### src/rtl/bc_operand_chain_queue_if.sv
// Broadcast operand queue bus: upstream element, per-consumer handshakes and next-lane forwarding.
// Latency: none, signal bundle only.
// Backpressure: carries bc_ready_o (upstream retire), cons_ready_i (local units) and bc_ready_i (next lane).
interface bc_operand_chain_queue_if #(
    parameter int unsigned DataWidth   = 64,
    parameter int unsigned Depth       = 2,
    parameter int unsigned NrConsumers = 2
);
    localparam int unsigned UsageWidth = $clog2(Depth + 1);

    // Control
    logic                   flush_i;

    // Upstream (previous lane or broadcast buffer)
    logic                   bc_valid_i;
    logic [DataWidth-1:0]   bc_data_i;
    logic                   bc_ready_o;

    // Downstream (next lane)
    logic                   bc_valid_o;
    logic [DataWidth-1:0]   bc_data_o;
    logic                   bc_ready_i;

    // Local consumers
    logic [NrConsumers-1:0] cons_en_i;
    logic [NrConsumers-1:0] cons_valid_o;
    logic [DataWidth-1:0]   cons_data_o;
    logic [NrConsumers-1:0] cons_ready_i;

    // Status
    logic [UsageWidth-1:0]  usage_o;
    logic [31:0]            perf_stall_cnt_o;

    // Environment side: drives the queue inputs, observes its outputs.
    modport master (
        output flush_i, bc_valid_i, bc_data_i, bc_ready_i, cons_en_i, cons_ready_i,
        input  bc_ready_o, bc_valid_o, bc_data_o, cons_valid_o, cons_data_o,
               usage_o, perf_stall_cnt_o
    );

    // Queue side.
    modport slave (
        input  flush_i, bc_valid_i, bc_data_i, bc_ready_i, cons_en_i, cons_ready_i,
        output bc_ready_o, bc_valid_o, bc_data_o, cons_valid_o, cons_data_o,
               usage_o, perf_stall_cnt_o
    );
endinterface

### src/rtl/bc_operand_chain_queue.sv
// Broadcast operand queue: offers each upstream element to local consumers and forwards it through a FIFO.
// Latency: consumers see the element combinationally; the next lane sees it one cycle after retire.
// Backpressure: element retires once all enabled consumers took it and the FIFO is not full (BC_OPQUEUE_PERF_EN adds a stall counter).
module bc_operand_chain_queue #(
    parameter int unsigned DataWidth   = 64,
    parameter int unsigned Depth       = 2,
    parameter int unsigned NrConsumers = 2,
    parameter bit          IsLastLane  = 1'b0
) (
    input  logic                         clk_i,
    input  logic                         rst_ni,
    bc_operand_chain_queue_if.slave      bus
);

    localparam int unsigned UsageWidth = $clog2(Depth + 1);

    // Per-consumer tracking of who already took the element currently held upstream.
    logic [NrConsumers-1:0] taken_q, taken_d;
    logic [NrConsumers-1:0] cons_vld;
    logic [NrConsumers-1:0] cons_hs;
    logic [NrConsumers-1:0] cons_done;

    logic fifo_full;
    logic space;
    logic retire;

    // Offer the element to each enabled consumer that has not taken it yet; nothing is offered during flush.
    always_comb begin
        cons_vld  = bus.cons_en_i & ~taken_q & {NrConsumers{bus.bc_valid_i & ~bus.flush_i}};
        cons_hs   = cons_vld & bus.cons_ready_i;
        cons_done = ~bus.cons_en_i | taken_q | cons_hs;
    end

    // The full check deliberately ignores a same-cycle pop so bc_ready_i never reaches bc_ready_o,
    // which would otherwise build a combinational path along the whole lane chain.
    assign space  = IsLastLane | ~fifo_full;
    assign retire = bus.bc_valid_i & (&cons_done) & space & ~bus.flush_i;

    assign bus.bc_ready_o   = retire;
    assign bus.cons_valid_o = cons_vld;
    assign bus.cons_data_o  = bus.bc_data_i;

    // Remember handshakes until the element retires, so no consumer is offered it twice.
    always_comb begin
        taken_d = taken_q;
        if (bus.flush_i || retire) begin
            taken_d = '0;
        end else begin
            taken_d = taken_q | cons_hs;
        end
    end

    // Taken-state register.
    always_ff @(posedge clk_i or negedge rst_ni) begin
        if (!rst_ni) begin
            taken_q <= '0;
        end else begin
            taken_q <= taken_d;
        end
    end

    if (!IsLastLane) begin : g_fifo
        localparam int unsigned          PtrWidth = (Depth > 1) ? $clog2(Depth) : 1;
        localparam logic [PtrWidth-1:0]  LastPtr  = PtrWidth'(Depth - 1);
        localparam logic [UsageWidth-1:0] FullCnt = UsageWidth'(Depth);

        logic [DataWidth-1:0]  mem_q [Depth];
        logic [DataWidth-1:0]  mem_d [Depth];
        logic [PtrWidth-1:0]   wr_ptr_q, wr_ptr_d;
        logic [PtrWidth-1:0]   rd_ptr_q, rd_ptr_d;
        logic [UsageWidth-1:0] usage_q, usage_d;
        logic                  push;
        logic                  pop;

        assign fifo_full = (usage_q == FullCnt);
        assign push      = retire;
        assign pop       = (usage_q != '0) & bus.bc_ready_i;

        // Pointer/occupancy update; flush discards contents but a pop in the same cycle still happens.
        always_comb begin
            mem_d    = mem_q;
            wr_ptr_d = wr_ptr_q;
            rd_ptr_d = rd_ptr_q;
            usage_d  = usage_q;
            if (push) begin
                mem_d[wr_ptr_q] = bus.bc_data_i;
                wr_ptr_d        = (wr_ptr_q == LastPtr) ? '0 : wr_ptr_q + PtrWidth'(1);
            end
            if (pop) begin
                rd_ptr_d = (rd_ptr_q == LastPtr) ? '0 : rd_ptr_q + PtrWidth'(1);
            end
            case ({push, pop})
                2'b10:   usage_d = usage_q + UsageWidth'(1);
                2'b01:   usage_d = usage_q - UsageWidth'(1);
                default: usage_d = usage_q;
            endcase
            if (bus.flush_i) begin
                wr_ptr_d = '0;
                rd_ptr_d = '0;
                usage_d  = '0;
            end
        end

        // FIFO storage and pointer registers.
        always_ff @(posedge clk_i or negedge rst_ni) begin
            if (!rst_ni) begin
                for (int unsigned i = 0; i < Depth; i++) begin
                    mem_q[i] <= '0;
                end
                wr_ptr_q <= '0;
                rd_ptr_q <= '0;
                usage_q  <= '0;
            end else begin
                mem_q    <= mem_d;
                wr_ptr_q <= wr_ptr_d;
                rd_ptr_q <= rd_ptr_d;
                usage_q  <= usage_d;
            end
        end

        assign bus.bc_valid_o = (usage_q != '0);
        assign bus.bc_data_o  = mem_q[rd_ptr_q];
        assign bus.usage_o    = usage_q;
    end else begin : g_last
        // End of chain: nothing to forward, retire depends on the local consumers only.
        assign fifo_full      = 1'b0;
        assign bus.bc_valid_o = 1'b0;
        assign bus.bc_data_o  = '0;
        assign bus.usage_o    = '0;
    end

`ifdef BC_OPQUEUE_PERF_EN
    logic [31:0] stall_cnt_q, stall_cnt_d;

    // Count cycles an element waits upstream; saturate rather than wrap.
    always_comb begin
        stall_cnt_d = stall_cnt_q;
        if (bus.bc_valid_i && !retire && !bus.flush_i && (stall_cnt_q != '1)) begin
            stall_cnt_d = stall_cnt_q + 32'd1;
        end
    end

    // Stall counter register, cleared only by reset.
    always_ff @(posedge clk_i or negedge rst_ni) begin
        if (!rst_ni) begin
            stall_cnt_q <= '0;
        end else begin
            stall_cnt_q <= stall_cnt_d;
        end
    end

    assign bus.perf_stall_cnt_o = stall_cnt_q;
`else
    assign bus.perf_stall_cnt_o = '0;
`endif

endmodule

### src/flat_wrapper.sv
// flat-port wrapper written by rule: the top's interface ports become plain ports
module bc_operand_chain_queue_flat 
#(
    parameter int unsigned DataWidth   = 64,
    parameter int unsigned Depth       = 2,
    parameter int unsigned NrConsumers = 2,
    parameter bit          IsLastLane  = 1'b0
)
  (clk_i, rst_ni, bus_flush_i, bus_bc_valid_i, bus_bc_data_i, bus_bc_ready_i, bus_cons_en_i, bus_cons_ready_i, bus_bc_ready_o, bus_bc_valid_o, bus_bc_data_o, bus_cons_valid_o, bus_cons_data_o, bus_usage_o, bus_perf_stall_cnt_o);
  bc_operand_chain_queue_if #(.DataWidth(DataWidth), .Depth(Depth), .NrConsumers(NrConsumers)) bus_i ();
  input  logic clk_i;
  input  logic rst_ni;
  input wire logic [$bits(bus_i.flush_i)-1:0] bus_flush_i;
  input wire logic [$bits(bus_i.bc_valid_i)-1:0] bus_bc_valid_i;
  input wire logic [$bits(bus_i.bc_data_i)-1:0] bus_bc_data_i;
  input wire logic [$bits(bus_i.bc_ready_i)-1:0] bus_bc_ready_i;
  input wire logic [$bits(bus_i.cons_en_i)-1:0] bus_cons_en_i;
  input wire logic [$bits(bus_i.cons_ready_i)-1:0] bus_cons_ready_i;
  output wire logic [$bits(bus_i.bc_ready_o)-1:0] bus_bc_ready_o;
  output wire logic [$bits(bus_i.bc_valid_o)-1:0] bus_bc_valid_o;
  output wire logic [$bits(bus_i.bc_data_o)-1:0] bus_bc_data_o;
  output wire logic [$bits(bus_i.cons_valid_o)-1:0] bus_cons_valid_o;
  output wire logic [$bits(bus_i.cons_data_o)-1:0] bus_cons_data_o;
  output wire logic [$bits(bus_i.usage_o)-1:0] bus_usage_o;
  output wire logic [$bits(bus_i.perf_stall_cnt_o)-1:0] bus_perf_stall_cnt_o;
  assign bus_i.flush_i = bus_flush_i;
  assign bus_i.bc_valid_i = bus_bc_valid_i;
  assign bus_i.bc_data_i = bus_bc_data_i;
  assign bus_i.bc_ready_i = bus_bc_ready_i;
  assign bus_i.cons_en_i = bus_cons_en_i;
  assign bus_i.cons_ready_i = bus_cons_ready_i;
  assign bus_bc_ready_o = bus_i.bc_ready_o;
  assign bus_bc_valid_o = bus_i.bc_valid_o;
  assign bus_bc_data_o = bus_i.bc_data_o;
  assign bus_cons_valid_o = bus_i.cons_valid_o;
  assign bus_cons_data_o = bus_i.cons_data_o;
  assign bus_usage_o = bus_i.usage_o;
  assign bus_perf_stall_cnt_o = bus_i.perf_stall_cnt_o;
  bc_operand_chain_queue #(.DataWidth(DataWidth), .Depth(Depth), .NrConsumers(NrConsumers), .IsLastLane(IsLastLane)) u_core (.clk_i(clk_i), .rst_ni(rst_ni), .bus(bus_i));
endmodule
### config.mk
export PLATFORM = asap7
export DESIGN_NAME = bc_operand_chain_queue_flat
export DESIGN_NICKNAME = d
export VERILOG_FILES = /design/src/rtl/bc_operand_chain_queue_if.sv /design/src/rtl/bc_operand_chain_queue.sv /design/src/flat_wrapper.sv
export SDC_FILE = /design/constraint.sdc
export NUM_CORES = 1
export LEC_CHECK = 0
export BUFFER_PORTS_ARGS = -buffer_cell BUFx2_ASAP7_75t_R
export CORE_MARGIN = 2
export CORE_UTILIZATION = 54
export CORNER = TC
export DETAILED_ROUTE_END_ITERATION = 10
export PLACE_DENSITY = 0.87
export SYNTH_ARGS = -nofsm -noshare
export SYNTH_HDL_FRONTEND = slang
export SYNTH_SLANG_ARGS = --single-unit
### constraint.sdc
# times in ps, capacitances in fF
create_clock -name clk_i -period 260 [get_ports clk_i]
set_input_delay 26 -clock clk_i [delete_from_list [all_inputs] [get_ports clk_i]]
set_output_delay 26 -clock clk_i [all_outputs]
set_load 0.5 [all_outputs]
==> impl_metrics.json <==
{
  "yosysWarnings": 1,
  "vias": 10159,
  "drt-pass1-iter-count": 4,
  "finalPower_mw": 2.08,
  "skew_ps": 5.36,
  "grt_pass1_wl_um": 4700,
  "chipWidth_um": 18.4,
  "drtIter0Drc": 229,
  "track_usage": 0.105,
  "slew_headroom": 0.485,
  "worstPathMaxFanout": 54,
  "wl_m2_um": 980,
  "gp_congestion": 0.558,
  "final_nets": 1381,
  "maxSlewViolCount": 0,
  "initial_core_util": 0.557,
  "cts-buffers-inserted": 17,
  "ir_drop_mv": 5.43,
  "worst_pin_slew_ps": 165,
  "syn_area_per_cell_sq_um": 0.131,
  "ant_nets": 0,
  "setup_viol": 184,
  "required_ps": 234,
  "finalHoldViolations": 0,
  "worst_slack_ps": -91.1,
  "final_common_cell": "BUFx2",
  "drc": 0,
  "clockBufferDepth": 2,
  "grt_max_degree": 68,
  "wl_m4_um": 570,
  "routed_wl_um": 3550,
  "crit_path_end_kind": "primary output",
  "maxCapViolCount": 0,
  "root_buffer": "BUFx4",
  "io_pins": 239,
  "dieArea_sq_um": 339,
  "regToRegEndpoint": "u_core.g_fifo.mem_q[63]$_DFFE_PN0P_",
  "wl_per_cell_um": 2.49,
  "port_buffers": 206,
  "startpoint_type": "register",
  "dr_wl_m3_um": 1830,
  "cts_tree": "done",
  "power_density_mw_per_mm2": 13200,
  "clock-sinks": 134,
  "nFillCells": 778,
  "fin_crit_sh": 1.35,
  "htree_levels": 4,
  "ys_seq_area_frac": 0.452,
  "crit_arrival_ps": 325,
  "leakage_nw": 135,
  "r2r-start": "u_core.taken_q[1]$_DFF_PN0_",
  "dp_hpwl_um": 1930,
  "netlist_instances": 855,
  "synth.distinct_cells": 27,
  "clk_latency_ps": 83,
  "outcome": "finished, violations left",
  "path_clk_slew_ps": 17,
  "vias_per_cell": 7.13,
  "ff2ff_path_depth": 9,
  "ys_ff_latch": 134,
  "tns_ps": -4850,
  "grt_pass1_vias": 8668,
  "drive_gt1_frac": 0.488,
  "std_cell_rows": 52,
  "synthesis.area_sq_um": 112,
  "die_h_um": 18.4,
  "area_delta_synth_final_pct": 40.0,
  "overflow": 0,
  "core-area_sq_um": 202,
  "hold_path_class": "in -> async",
  "ff2ff_setup_slack_ps": -20,
  "max_freq_mhz": 2850,
  "rsz0062_at_grt": "true",
  "violations": "setup timing",
  "diodes": 0,
  "period_minus_slack_ps": 351,
  "crit_type": "reg -> out",
  "final_cell_mix": "BUFx2 (334), DFFASRHQNx1 (134), TIEHIx1 (134)"
}
[through the flow]
| step | cell area, sq um | utilization | setup slack [ps] | hold WS, ps | instances |
|---|---|---|---|---|---|
| floorplan | 119 | - | 12.4 | 4.84 | 1019 |
| global placement | 128 | 0.633 | 8.20 | 49.6 | 1190 |
| detailed placement | 128 | 0.633 | 5.44 | 49.7 | 1190 |
| CTS | 145 | 0.718 | -46.5 | 0.161 | 1367 |
| global route | 157 | 0.779 | -83.4 | 0.842 | 1425 |
| finish | 157 | 0.779 | -91.1 | 2.17 | 1425 |
[kinds of logic (layout without fill, tap and decap cells)]
kind of cell / Yosys count / after routing / share of synthesized area
flops: 134 / 134 / 0.452
buf+inv: 303 / 605 / 0.178
other cells: 2 / 166 / 0.000779
compound gates: 205 / 205 / 0.183
simple gates: 211 / 211 / 0.185
[report_power, final]
group,switching [mW],internal (mW)
sequential,0.0788,0.687
clock,0.261,0.320
combinational,0.323,0.412
[layout make-up]
type | instances | area [sq um] | share of cell area
flip-flops and latches | 134 | 50.8 | 0.323
well taps | 104 | 3.03 | 0.0193
clock buffers | 21 | 3.86 | 0.0246
multi-input cells | 416 | 42.1 | 0.268
clock inverters | 11 | 0.919 | 0.00584
repair buffers | 437 | 43.2 | 0.275
tie cells | 166 | 7.26 | 0.0462
inverters | 136 | 6.02 | 0.0383
[critical path, cell delays in order (launching register included)]
cell	delay, ps
DFFASRHQNx1	77
BUFx24	44
NAND2x1	37
OA21x2	28
BUFx2	18
[worst max-delay path by stage]
| stage | start | endpoint | slack (ps) | cells after the start |
|---|---|---|---|---|
| finish | u_core.g_fifo.rd_ptr_q$_DFFE_PN0P_ | bus_bc_data_o[23] | -91 | 4 |
| global route | u_core.g_fifo.rd_ptr_q$_DFFE_PN0P_ | bus_bc_data_o[10] | -83 | 4 |
| CTS | u_core.g_fifo.rd_ptr_q$_DFFE_PN0P_ | bus_bc_data_o[7] | -46 | 4 |
| detailed placement | u_core.bus.usage_o[0]$_DFFE_PN0P_ | u_core.g_fifo.mem_q[63]$_DFFE_PN0P_ | 5 | 5 |
| global placement | u_core.bus.usage_o[0]$_DFFE_PN0P_ | u_core.g_fifo.mem_q[28]$_DFFE_PN0P_ | 8 | 5 |
| floorplan | u_core.bus.usage_o[0]$_DFFE_PN0P_ | u_core.g_fifo.mem_q[64]$_DFFE_PN0P_ | 12 | 7 |
[sequential cells by signal, summed over array words and instances (netlist names)]
signal and flops:
u_core.g_fifo.mem_q 128, u_core.g_fifo.rd_ptr_q 1, u_core.bus.usage_o 2, u_core.taken_q 2
u_core.g_fifo.wr_ptr_q 1
[synth_stat cells]
master | number | area share
OR2x2 | 2 | 0.0016
AO21x2 | 82 | 0.075
AND4x1 | 129 | 0.12
OA21x2 | 68 | 0.062
TIEHIx1 | 1 | 0.00039
BUFx2 | 140 | 0.091
OR3x1 | 2 | 0.0016
AND2x2 | 1 | 0.00078
BUFx6f | 21 | 0.027
INVx2 | 1 | 0.00052
BUFx3 | 3 | 0.0023
NAND2x1 | 67 | 0.052
INVx1 | 134 | 0.052
BUFx12f | 1 | 0.0023
TIELOx1 | 1 | 0.00039
OA211x2 | 4 | 0.0042
AO32x1 | 1 | 0.0010
INVx4 | 1 | 0.00078
AOI21x1 | 4 | 0.0042
NAND3x1 | 1 | 0.0014
AO21x1 | 45 | 0.035
AND3x1 | 6 | 0.0047
DFFASRHQNx1 | 134 | 0.45
BUFx4f | 2 | 0.0021
NOR2x1 | 1 | 0.00078
AO31x2 | 1 | 0.0021
NAND3x2 | 2 | 0.0052
[metal layers]
| layer | global-route usage | up-vias | share of wire |
|---|---|---|---|
| M6 | 0 | 2 | 0 |
| M7 | 0 | - | 0.0011 |
| M2 | 0.220 | 5303 | 0.28 |
| M1 | - | 3489 | - |
| M5 | 0.0293 | 2 | 0.047 |
| M3 | 0.226 | 1148 | 0.51 |
| M4 | 0.0369 | 215 | 0.16 |
[repair_timing]
item / CTS / global route
endpoints found under the hold margin: 171 / 0
endpoints found under the setup margin: 68 / 188
setup buffers: 3 / 24
hold buffers: 138 / 0
pin swaps: 10 / 99
gates resized for setup: 33 / 107
cloned: 4 / 34
Power figures use the tool's default switching activity.
